`config.mk`:
```
export PLATFORM = ihp-sg13g2
export DESIGN_NAME = encoder_sampler
export DESIGN_NICKNAME = d
export VERILOG_FILES = /design/src/rtl/encoder_sampler.sv
export SDC_FILE = /design/constraint.sdc
export NUM_CORES = 1
export LEC_CHECK = 0
export BUFFER_PORTS_ARGS = -buffer_cell sg13g2_buf_1
export CAP_MARGIN = 20
export CORE_AREA = 18 18 320 248
export CTS_CLUSTER_DIAMETER = 80
export DETAILED_ROUTE_END_ITERATION = 16
export DIE_AREA = 0 0 338 266
export GPL_ROUTABILITY_DRIVEN = 0
export PLACE_DENSITY_LB_ADDON = 0.15
export SLEW_MARGIN = 40
export SYNTH_ARGS = -nofsm -noshare
export SYNTH_HDL_FRONTEND = slang
export SYNTH_SLANG_ARGS = --single-unit
```
`constraint.sdc`:
```
create_clock -name clk -period 3.5 [get_ports clk]
set_input_delay 0.525 -clock clk [delete_from_list [all_inputs] [get_ports clk]]
set_output_delay 0.525 -clock clk [all_outputs]
set_load 0.03 [all_outputs]
```
`src/rtl/encoder_sampler.sv`:
```
`default_nettype none
// +--------------------------------------------------------------------------+
// | encoder_sampler: timed snapshot of quadrature counts -> saturated velocity |
// | Revision: 1.0                                                              |
// +--------------------------------------------------------------------------+
module encoder_sampler #(
  parameter int NCH     = 4,
  parameter int PERIOD  = 50000,
  parameter int SHIFT   = 7,
  parameter int VW      = 16,
  parameter int CLR_CYC = 2
) (
  input  logic                clk,
  input  logic                rst_n,
  input  logic                enable,
  input  logic                clr_req,
  input  logic [NCH*32-1:0]   cnt_in,
  output logic [NCH-1:0]      cnt_start,
  output logic [NCH-1:0]      cnt_clr_n,
  output logic [NCH*VW-1:0]   vel_out,
  output logic                vel_valid,
  input  logic                vel_ack,
  output logic                overrun,
  output logic                tick,
  output logic                busy
);

  localparam int TW = (PERIOD > 1) ? $clog2(PERIOD) : 1;
  localparam int IW = (NCH > 1) ? $clog2(NCH) : 1;
  localparam int CW = (CLR_CYC > 1) ? $clog2(CLR_CYC) : 1;
  localparam logic signed [31:0] VMAX = (32'sd1 <<< (VW - 1)) - 32'sd1;
  localparam logic signed [31:0] VMIN = -(32'sd1 <<< (VW - 1));

  typedef enum logic [2:0] {
    IDLE    = 3'd0,
    CLEAR   = 3'd1,
    RUN     = 3'd2,
    SAMPLE  = 3'd3,
    PUBLISH = 3'd4
  } state_t;

  state_t              state;
  state_t              state_nx;
  logic [TW-1:0]       timer;
  logic [IW-1:0]       idx;
  logic [CW-1:0]       clr_cnt;
  logic                pend_clr;
  logic [31:0]         prev   [NCH];
  logic [31:0]         snap   [NCH];
  logic [VW-1:0]       shadow [NCH];
  logic [NCH*VW-1:0]   shadow_flat;
  logic                running;
  logic                running_nx;
  logic                timer_wrap;
  logic signed [31:0]  diff_sh;
  logic [VW-1:0]       vel_sat;

  generate
    for (genvar g = 0; g < NCH; g++) begin : g_flat
      assign shadow_flat[VW*g +: VW] = shadow[g];
    end
  endgenerate

  assign running    = (state == RUN) || (state == SAMPLE) || (state == PUBLISH);
  assign running_nx = (state_nx == RUN) || (state_nx == SAMPLE) || (state_nx == PUBLISH);
  assign timer_wrap = (timer == TW'(PERIOD - 1));

  always_comb begin
    state_nx = state;
    case (state)
      IDLE:    if (enable) state_nx = CLEAR;
      CLEAR:   if (clr_cnt == CW'(CLR_CYC - 1)) state_nx = enable ? RUN : IDLE;
      RUN: begin
        if (!enable)                  state_nx = IDLE;
        else if (clr_req || pend_clr) state_nx = CLEAR;
        else if (tick)                state_nx = SAMPLE;
      end
      SAMPLE:  if (idx == IW'(NCH - 1)) state_nx = PUBLISH;
      PUBLISH: state_nx = enable ? RUN : IDLE;
      default: state_nx = IDLE;
    endcase
  end

  // Modulo-2^32 difference makes a counter wrap inside one period come out right.
  always_comb begin
    diff_sh = $signed(snap[idx] - prev[idx]) >>> SHIFT;
    if (diff_sh > VMAX)      vel_sat = VMAX[VW-1:0];
    else if (diff_sh < VMIN) vel_sat = VMIN[VW-1:0];
    else                     vel_sat = diff_sh[VW-1:0];
  end

  always_ff @(posedge clk) begin
    if (!rst_n) begin
      state     <= IDLE;
      timer     <= '0;
      idx       <= '0;
      clr_cnt   <= '0;
      pend_clr  <= 1'b0;
      tick      <= 1'b0;
      busy      <= 1'b0;
      cnt_start <= '0;
      cnt_clr_n <= '1;
      vel_out   <= '0;
      vel_valid <= 1'b0;
      overrun   <= 1'b0;
      for (int i = 0; i < NCH; i++) begin
        prev[i]   <= '0;
        snap[i]   <= '0;
        shadow[i] <= '0;
      end
    end else begin
      state     <= state_nx;
      busy      <= (state_nx != IDLE);
      cnt_start <= {NCH{running_nx}};
      cnt_clr_n <= {NCH{state_nx != CLEAR}};

      // Timer free-runs across SAMPLE/PUBLISH so ticks stay exactly PERIOD apart.
      if (running && running_nx) begin
        timer <= timer_wrap ? '0 : timer + 1'b1;
        tick  <= timer_wrap;
      end else begin
        timer <= '0;
        tick  <= 1'b0;
      end

      clr_cnt <= (state == CLEAR && state_nx == CLEAR) ? clr_cnt + 1'b1 : '0;

      if (state == CLEAR) begin
        pend_clr <= 1'b0;
        for (int i = 0; i < NCH; i++) prev[i] <= '0;
      end else if ((state == SAMPLE || state == PUBLISH) && clr_req) begin
        pend_clr <= 1'b1;
      end

      if (state == RUN && state_nx == SAMPLE) begin
        idx <= '0;
        for (int i = 0; i < NCH; i++) snap[i] <= cnt_in[32*i +: 32];
      end

      if (state == SAMPLE) begin
        shadow[idx] <= vel_sat;
        prev[idx]   <= snap[idx];
        idx         <= idx + 1'b1;
      end

      if (state == PUBLISH) begin
        vel_out   <= shadow_flat;
        vel_valid <= 1'b1;
        if (vel_valid) overrun <= !vel_ack;
      end else if (vel_valid && vel_ack) begin
        vel_valid <= 1'b0;
        overrun   <= 1'b0;
      end
    end
  end

endmodule
`default_nettype wire

```
==> impl_summary.md, run 1 <==
Synth
The most frequent cell after synthesis is sg13g2_dfrbpq_1. The share of synthesized cell area in and, or, nand and nor gates is 15.13%. Yosys attributes the largest share of cell area to sg13g2_dfrbpq_1 (53%), sg13g2_mux2_1 (9.3%), sg13g2_mux4_1 (6.2%).

The main combinational cell family by area after synthesis is multiplexers. After synthesis, the most frequently instantiated cells are sg13g2_dfrbpq_1 (415), sg13g2_and2_1 (206), sg13g2_o21ai_1 (201). For this run, the number of Yosys warnings is 1. Summing the areas of all xor and xnor instances in the mapped netlist gives 1.917% of the synthesized area. The synthesized area divided by synthesized cell count is 19.68 um^2. The unique cell type count in the Yosys netlist is 40. The complex-gate fraction of the synthesized area is 7.715%.

Summing the sequential cell areas from Yosys gives 52.64% of the chip area. The area share of the largest cell type after synthesis is 52.64%. The multiplexer share of the synthesized area is 15.47%.

The total of flip-flops plus latches after synthesis is 415. The synthesized netlist cell count is 1963. The post-synth design cell area is 38620 um^2.

The primary flip-flop cell chosen by synthesis mapping is sg13g2_dfrbpq_1. sg13g2_dfrbpq_1 takes more of the synthesized area than any other cell.

Clocking
The number of hold buffers added after CTS was 0. The depth of the CTS H-tree is 3. The number of CTS-inserted buffers is 62.

The clock tree from TritonCTS is done. The tree is rooted in a sg13g2_buf_16. The worst-case clock buffer depth is 3. The clock net sink count is 415. The clock transition time at the flip-flop clock pins of the worst setup and hold paths is 20 ps. The later pin in the worst-skew pair is clocked with a latency of 280 ps.

Timing
The measured slew at the worst slew-check pin is 470.7 ps. The number of max-fanout violations in the final report is 0. The final-report hold violation count was 0. The worst setup skew after layout is 8.688 ps.

The minimum clock period is 3259 ps. The worst slew margin relative to its limit is 81.23%. Of the available clock period, the critical path in the final layout requires 93.11%.

The count of endpoints failing setup in the final report is 0. The number of slew-limit violations in the final report is 0. The upper clock frequency limit is 0.3068 GHz. On the final layout, the worst hold slack is 283.0 ps.

Floorplan
The die covers 89910 um^2. The number of tap cells inserted is 0. The overall die width is 338 um. 209 I/O pins were placed.

The die height is 266 um. The total area inside the core boundary comes to 68370 um^2. The site row count is 60. The initial utilization of the core area, before any placement, comes to 56.49%.

Power and ir drop
The combinational share of power is 1.8%. The power spent charging and discharging nets is 1.539 mW. The part of the total power dissipated in the clock network is 38.3%. The ratio of total power to cell area is 237.1 nW/um^2. The maximum vdd ir drop is 4.950 mV. The fraction of power consumed by sequential logic is 59.9%. The share of total power consumed by net switching is 14.33%. The total leakage power is 1701 nW. The internal power contribution is 9.200 mW.

Setup path
The startpoint class of the critical path is a flop. Of all nets on the critical path, the largest fanout is 8. In this run the register-to-register setup slack is 240 ps. The critical path goes through buf_2 -> buf_4 -> mux4_1 -> xnor2_1 -> buf_2 -> nand2_2 -> nor4_2 -> and4_1 -> a221oi_1 -> buf_1 -> a21oi_2 -> a21oi_1 -> xor2_1 -> nor3_1 -> and4_1 -> o21ai_1 -> buf_1 -> o21ai_1. The type of destination of the critical path is a flop. The type of the setup path with the least slack is flop to flop. For the worst setup path, the data required time is 3640 ps. For this design, the slowest cell found on the critical path is sg13g2_mux4_1. For this run, the slowest stage of the critical path takes 330 ps. STA puts the critical path data arrival time at 3400 ps.

Drt
Dividing the detail-routed wire length by the instance count gives 26.80 um. The highest signal layer in the routed design is Metal5. Before antenna repair, the detailed router went through 5 iterations. The via-per-instance ratio is 5.733. Summed over all nets, wire length on Metal4 after detailed routing comes to 1217 um. The number of remaining DRC errors is 0. Wires add up to 70750 um. The count of nets left with antenna violations once routing finished came out at 0. The Metal3 routed wirelength is 31540 um. For this block, the via count after detailed routing is 15.13k.

The wire length the detailed router placed on Metal2 is 37980 um. After the first detailed-routing iteration, the DRC count stood at 775.

Placement
The count of port buffers added during placement is 208. Summed over all nets, the half-perimeter wirelength after detailed placement is 56260 um.

Final layout
The area growth from synthesis to final layout is 17.27%. The number of antenna diodes in the final layout is 0. The final cell utilization of the core is 66.25%. The post-route netlist has 4.773% of its cells at a drive strength greater than 1.

The filler cells instantiated in the layout total 3270. The final net count is 2769.

Outcome
The run finished with clean final reports.

GRT
Entering global routing, the biggest net connects 9 pins. The number of antenna violations at the first check in global routing is 0. Across every metal layer, demand over resource in global routing totals 10.16%. For this run the aggregate overflow at the end of global routing stands at 0. The first-pass GRT wire length is 109700 um. The number of global-route vias before repair is 16.06k.

Worst hold path
The classification of the worst-slack hold path is flop to flop.

Flow run
The max-capacitance violation count is 0.
logic make-up after synthesis:
logic type	after synthesis
and+or+nand+nor	648
DFF	415
AOI/OAI and AO/OA	304
buffers and inverters	284
muxes	260
xor gates and xnor gates	51
other	1
critical path, delay by kind of cell (launching register included):
family | cells | cell delay, ps
AOI/OAI and AO/OA | 5 | 600
muxes | 1 | 330
DFF | 1 | 200
xor gates and xnor gates | 2 | 240
buffers and inverters | 5 | 880
and+or+nand+nor | 5 | 850
timing repair:
item	4_1_cts	5_1_grt
endpoints found under the setup margin	0	57
setup buffers	0	9
gates resized for setup	0	4
layer usage:
layer   track usage [%]  up-vias
Metal3            16.78      223
Metal5                0        -
Metal2            24.61     6855
Metal1                -     8051
Metal4         0.009509        5
final timing paths:
path                                   start            to  cells after the start
worst min register to register  shadow[1][3]  shadow[1][3]                      2
worst max register to register          flop  shadow[1][1]                     18
worst max-delay path                    flop  shadow[1][1]                     18
worst min-delay path            shadow[1][3]  shadow[1][3]                      2
area by class of cell:
class | count | area, um^2 | area share [%]
Sequential cell | 415 | 20330 | 44.88
Multi-Input combinational cell | 1263 | 15540 | 34.31
Tie cell | 415 | 3012 | 6.650
Clock buffer | 66 | 2972 | 6.561
Timing Repair Buffer | 388 | 2923 | 6.453
Inverter | 91 | 499.0 | 1.102
Clock inverter | 2 | 18.14 | 0.04006
power groups by stage:
stage          combinational (mW)  sequential [mW]  clock (mW)
2_1_floorplan               0.109             6.49           0
6_report                    0.190             6.43        4.12
4_1_cts                     0.182             6.43        4.16
5_1_grt                     0.216             6.43        4.31
3_5_place_dp                0.181             6.48           0
3_3_place_gp                0.180             6.48           0
cells in the final DEF, fill, tap and decap left out, types with 65 or more instances in the layout:
cell / instances
sg13g2_o21ai_1: 201
sg13g2_nand3_1: 115
sg13g2_tiehi: 415
sg13g2_buf_1: 366
sg13g2_inv_1: 89
sg13g2_and2_1: 206
sg13g2_mux2_1: 197
sg13g2_dfrbpq_1: 415
sg13g2_buf_16: 65
sg13g2_nand2_1: 102
per-stage QoR:
step | std cells | worst slack [ps] | TNS (ps) | area, um^2 | total power [mW]
finish | 2640 | 241.0 | 0 | 45290 | 10.74
global route | 2640 | -8.252 | -19.03 | 45290 | 10.96
CTS | 2631 | 68.08 | 0 | 45190 | 10.77
detailed placement | 2563 | 88.59 | 0 | 42200 | 6.666
global placement | 2563 | 153.9 | 0 | 42200 | 6.665
floorplan | 2377 | 914.9 | 0 | 41630 | 6.595
flip-flops by register name, indices dropped and copies added, names as in the netlist, 2 cells and up, named ones only:
signal and flops:
state 3, shadow 64, idx 2, prev 128
vel_out 64, snap 128, timer 16
No activity file was read; power rests on OpenSTA's default activity.
==> inputs of run 2 (changes only) <==
==> constraint.sdc (replaced) <==
create_clock -name clk -period 3.5 [get_ports clk]
set_input_delay 0.175 -clock clk [delete_from_list [all_inputs] [get_ports clk]]
set_output_delay 0.175 -clock clk [all_outputs]
set_load 0.03 [all_outputs]
==> impl_summary.md, run 2 (synthesis results as in run 1) <==
Outcome
The flow ran to the end, and the final reports show no timing, DRC or antenna violations.

Final layout
The largest registers in the layout are prev: 128 flops, snap: 128 flops. The number of antenna diodes in the final layout is 0. The area growth from synthesis to final layout is 17.17%.

The library cells used most frequently in the layout, excluding fill and tap cells, are sg13g2_dfrbpq_1 (415), sg13g2_tiehi (415), sg13g2_buf_1 (356), sg13g2_and2_1 (206), sg13g2_o21ai_1 (201). The final net count is 2765. The ratio of cells with drive above 1 in the final layout is 4.934%.

Clocking
The clock net sink count is 415. The insertion delay to the later sink of the worst-skew pair is 280 ps. The H-tree was split into 3 levels.

The clock transition time at the flip-flop clock pins of the worst setup and hold paths is 20 ps. The root buffer cell is sg13g2_buf_16. TritonCTS built the clock tree. In this run, post-CTS hold repair placed 0 buffers. The worst-case clock buffer depth is 3. TritonCTS created 61 clock buffers.

GRT
The number of global-route vias before repair came to 15.74k. Global routing finished with a remaining overflow of 0. The number of antenna violations at the first check in global routing was 0. The largest net degree at the start of global routing is 9. The first global-routing pass estimated 109700 um of wire. In the global route stage, overall resource usage came out at 10.20%.

Setup path
The type of destination of the critical path is a flop. The type of the setup path with the least slack is flop to flop. Data on the critical path arrives at its endpoint at 3430 ps. The count of cells along the worst register-to-register path is 17.

The critical-path maximum fanout is 8. At the worst endpoint, the required time is 3640 ps. The startpoint class of the critical path is a flop.

Floorplan
The effective utilization at floorplan is 56.49%. The number of tap cells inserted is 0. After floorplanning, the core was sized to cover 68370 um^2. During I/O placement, the number of pins put on the boundary was 209. The floorplan step defined a die boundary enclosing 89910 um^2. The site row count is 60. The die height is 266 um. The overall die width is 338 um.

Timing
The worst setup skew after layout is 7.850 ps. For the pin with the worst max-slew slack, the measured transition is 537.1 ps. The count of endpoints failing setup in the final report is 0. The worst slew margin relative to its limit is 78.58%. The worst hold margin is 138.5 ps. The number of max-fanout violations in the final report is 0. The share of the clock period used by the worst path after layout is 94.07%. The final-report hold violation count is 0. Counting I/O delays and the setup requirement, the final critical path takes 3293 ps. The number of slew-limit violations in the final report is 0. The upper clock frequency limit is 0.3037 GHz. The setup TNS after final layout is 0 ps. Setup repair after global routing left no endpoint under its margin.

Drt
Dividing the detail-routed via count by the number of cells gives 5.755. The overall routed net length is 71240 um. The post-route antenna net violation count is 0. The via total after detailed routing is 15.16k. The number of remaining DRC errors is 0. The detail-routed net length per standard cell is 27.04 um. The number of DRC markers after the initial detailed-route iteration is 677. The first-pass detailed-route iteration total is 4.

Power and ir drop
For this design the static power due to leakage is 1711 nW. VDD sags by at most 15.10 mV. The ratio of total power to cell area is 236.4 nW/um^2.

Worst hold path
The classification of the worst-slack hold path is input port to flop. The hold-critical path depth is 4.

Flow run
The tool flagged a number of max-cap violations equal to 0.

Placement
The HPWL after detailed placement is 56940 um. The count of port buffers added during placement is 208.
[run 2: timing repair]
item                       in CTS  in global routing
setup endpoints to repair      13                 60
resized for setup               0                  7
pin swaps                       2                  2
setup buffers                   2                  6
hold endpoints to repair        0                  0
[run 2: path summary, 6_finish.rpt]
check	endpoint	start	slack [ps]
max	shadow[3][3]	flop	210
min	vel_valid	vel_ack	140
max reg2reg	shadow[3][3]	flop	210
min reg2reg	shadow[0][2]	shadow[0][2]	280
[run 2: per-layer routing]
metal,GRT usage (%),routed length (um)
Metal2,25.11,38590
Metal5,0,14
Metal3,16.50,31240
Metal4,0.04279,1396
[run 2: stage by stage]
stage	util (%)	worst slack, ps	cell area (um^2)	instances	power, mW
finish	66.19	207.4	45250	2635	10.70
global route	66.19	0.4994	45250	2635	10.92
CTS	66.09	14.92	45180	2629	10.73
detailed placement	61.74	23.34	42210	2561	6.666
global placement	61.74	87.34	42210	2561	6.665
floorplan	-	914.9	41630	2377	6.595
[run 2: worst max-delay path, stage by stage (launching register included)]
cell,delay (ps)
sg13g2_dfrbpq_1,210
sg13g2_buf_2,130
sg13g2_buf_1,190
sg13g2_mux4_1,360
sg13g2_xnor2_1,170
sg13g2_nand2_2,120
sg13g2_nor4_2,270
sg13g2_and4_1,210
sg13g2_a221oi_1,120
sg13g2_buf_2,160
sg13g2_a21oi_2,100
sg13g2_or4_1,110
sg13g2_nand3_1,140
sg13g2_nor3_1,140
sg13g2_and4_1,240
sg13g2_o21ai_1,110
sg13g2_buf_1,210
sg13g2_o21ai_1,150
[run 2: layout make-up]
cell class / count / area, um^2
sequential: 415 / 20330
fill: 3239 / 23110
clock inverter: 1 / 5.443
multi-input combinational: 1263 / 15540
inverter: 91 / 499.0
clock buffer: 65 / 2948
tie: 415 / 3012
timing repair buffer: 385 / 2919
[run 2: power by group]
part | internal, mW | switching (mW)
Combinational | 0.0475 | 0.142
Sequential | 6.43 | 0.00235
Clock | 2.70 | 1.38
Total | 9.18 | 1.52
==> inputs of run 3 (changes only) <==
SLEW_MARGIN = not set   (was 40)
clock period = 3.6 ns   (was 3.5 ns; I/O delays follow)
==> impl_summary.md, run 3 (synthesis results as in run 1) <==
Setup path
The required time at the endpoint of the critical path is 3740 ps. The total stage count of the critical path is 17. The worst setup path is of the flop to flop kind. The slowest library cell on the worst path is sg13g2_mux4_1. The signal arrival time at the worst endpoint is 3510 ps. The worst setup path is launched from a flop. The family with the most delay on the worst path is simple AND/OR/NAND/NOR gates. Walking the worst path, the cells encountered are buf_8 -> buf_4 -> buf_2 -> mux4_1 -> xor2_1 -> nor4_2 -> nor2b_2 -> nand4_1 -> a21oi_2 -> nor4_2 -> o21ai_1 -> a221oi_1 -> or4_1 -> a21oi_2 -> buf_2 -> nor2_2 -> o21ai_1.

The count of buffering cells on the critical path with inverters included is 4. The critical-path maximum fanout is 8. The type of destination of the critical path is a flop. The maximum single-stage delay on the critical path is 290 ps. The count of cells along the worst register-to-register path is 17.

Final layout
From synthesis to final layout, the design area changed by 17.26%. At the end of the flow, the number of nets in the layout was 2764. The largest registers in the layout are prev: 128 flops, snap: 128 flops. Counting the fill cells in the layout gives 3251.

Once layout is done, the placed cells without fillers occupy 45290 um^2. 0 antenna diodes ended up in the layout. The commonest non-fill, non-tap cell in the layout is sg13g2_tiehi. The ratio of cells with drive above 1 in the final layout is 4.860%.

In the layout the commonest cells are sg13g2_tiehi (415), sg13g2_dfrbpq_1 (414), sg13g2_buf_1 (359), sg13g2_and2_1 (206), sg13g2_o21ai_1 (201).

Timing
The share of the clock period used by the worst path after layout is 93.41%. The count of endpoints failing setup in the final report is 0. The worst setup skew after layout is 8.924 ps. Setup repair after global routing left no endpoint under its margin.

The number of max-fanout violations in the final report is 0. Derived from the worst setup path, the maximum achievable clock frequency is 0.2974 GHz. The measured slew at the worst slew-check pin is 866.0 ps. Counting I/O delays and the setup requirement, the final critical path takes 3363 ps. The worst slew margin relative to its limit is 65.46%. In the post-route analysis, the smallest setup slack over all paths is 237.2 ps. The final-report hold violation count came to 0. The number of slew-limit violations in the final report is 0.

Drt
The detail-routed net length per standard cell is 27.11 um. In this run the remaining antenna-violating nets after routing total 0. The first-pass detailed-route iteration total is 5.

In the routed layout, each cell is associated on average with a via count of 5.756. For this run, design rule violations remaining after detail routing come to 0. In this run, the number of DRC markers left after iteration 0 of detailed routing was 674. Detailed routing inserted a total of 15.16k vias.

Wires add up to 71400 um.

Placement
Timing analysis after detailed placement gives a worst setup slack of -118.1 ps. The count of buffers added on input and output ports is 208. Summed over all nets, the half-perimeter wirelength after detailed placement is 56900 um. Summing all placed instances gives a cell area of 42250 um^2.

Power and ir drop
The power spent charging and discharging nets is 1.474 mW. The combinational share of power is 1.8%. Power spread over the standard cell area amounts to 229.5 nW/um^2. The internal power contribution is 8.920 mW.

The share of total power dissipated in the clock network is 38.1%. The share of total power consumed by net switching is 14.18%. IR analysis of the VDD net gives a maximum drop of 5.568 mV. Summed over all cells, the static leakage comes to 1702 nW. Registers are responsible for 60.2% of the overall power.

Floorplan
The core box area is 68370 um^2. The die height is 266 um. Once the floorplan was initialized, standard cells occupied 56.49% of the core. Measured along the x axis, the die boundary spans 338 um. 209 I/O pins were placed. In this run the core area contains 60 standard-cell rows. The number of tap cells inserted is 0. The area of the die is 89910 um^2.

Worst hold path
The hold path startpoint is vel_ack. The hold-critical path depth is 4. The classification of the worst-slack hold path is input port to flop.

Clocking
After clock tree synthesis, the clock-pin slew on the worst setup and hold paths is 20 ps. Counting along the longest clock path gives a buffer depth of 3. For the worst-skew pair, the clock arrives at the later sink with an insertion delay of 290 ps. The clock tree from TritonCTS is done.

The tree built by TritonCTS fans out to 415 sinks. The root buffer cell is sg13g2_buf_16. The number of clock buffers added by TritonCTS is 61.

The depth of the CTS H-tree is 3.

Flow run
The max-capacitance violation count is 0.

GRT
The number of global-route vias before repair is 15.83k. The number of antenna violations at the first check in global routing is 0. The global-route congestion overflow total is 0.

The first global-routing pass estimated 109900 um of wire. Entering global routing, the biggest net connects 9 pins. The combined global-route utilization of all metal layers is 10.24%.

Outcome
The run finished with clean final reports.
[run 3: path summary, 6_finish.rpt]
kind / end / slack (ps)
min reg2reg: overrun / 280
max reg2reg: shadow[2][2] / 240
min: vel_valid / 130
max: shadow[2][2] / 240
[run 3: layout make-up]
| cell class | instances | area, um^2 | area share [%] |
|---|---|---|---|
| Sequential cell | 415 | 20330 | 44.89 |
| Clock buffer | 65 | 2948 | 6.510 |
| Multi-Input combinational cell | 1263 | 15550 | 34.34 |
| Timing Repair Buffer | 384 | 2943 | 6.498 |
| Clock inverter | 1 | 5.443 | 0.01202 |
| Inverter | 91 | 499.0 | 1.102 |
| Tie cell | 415 | 3012 | 6.650 |
[run 3: repair_timing]
item / in CTS / in global routing
hold buffers: 0 / 0
resized for setup: 0 / 5
gates cloned: 0 / 0
hold endpoints to repair: 0 / 0
setup buffers: 1 / 6
setup endpoints to repair: 31 / 60
pin swaps: 1 / 2
[run 3: worst min-delay path, cell delays in order]
cell and delay (ps):
sg13g2_buf_1 50, sg13g2_inv_1 40, sg13g2_a21oi_1 70, sg13g2_nor2b_1 30
[run 3: power by group through the flow]
stage | clock network [mW] | registers [mW] | logic (mW)
global route | 4.16 | 6.25 | 0.208
finish | 3.96 | 6.25 | 0.183
CTS | 3.99 | 6.25 | 0.176
floorplan | 0 | 6.31 | 0.106
global placement | 0 | 6.30 | 0.174
detailed placement | 0 | 6.30 | 0.175
[run 3: routing by layer]
| metal | track usage (%) | routed length [um] | up-vias |
|---|---|---|---|
| Metal1 | - | - | 8044 |
| Metal2 | 24.85 | 38480 | 6874 |
| Metal3 | 16.74 | 31430 | 239 |
| Metal4 | 0.2092 | 1439 | 5 |
| Metal5 | 0 | 43 | - |
[run 3: per-stage QoR]
step / utilization [%] / hold WS (ps) / power [mW] / TNS [ps] / instances
after floorplan: - / 262.2 / 6.412 / 0 / 2377
after global placement: 61.80 / 275.0 / 6.479 / 0 / 2561
after detailed placement: 61.80 / 278.0 / 6.479 / -1901 / 2561
after CTS: 66.14 / 74.48 / 10.42 / 0 / 2628
after global routing: 66.25 / 87.26 / 10.62 / 0 / 2634
final: 66.25 / 126.5 / 10.40 / 0 / 2634
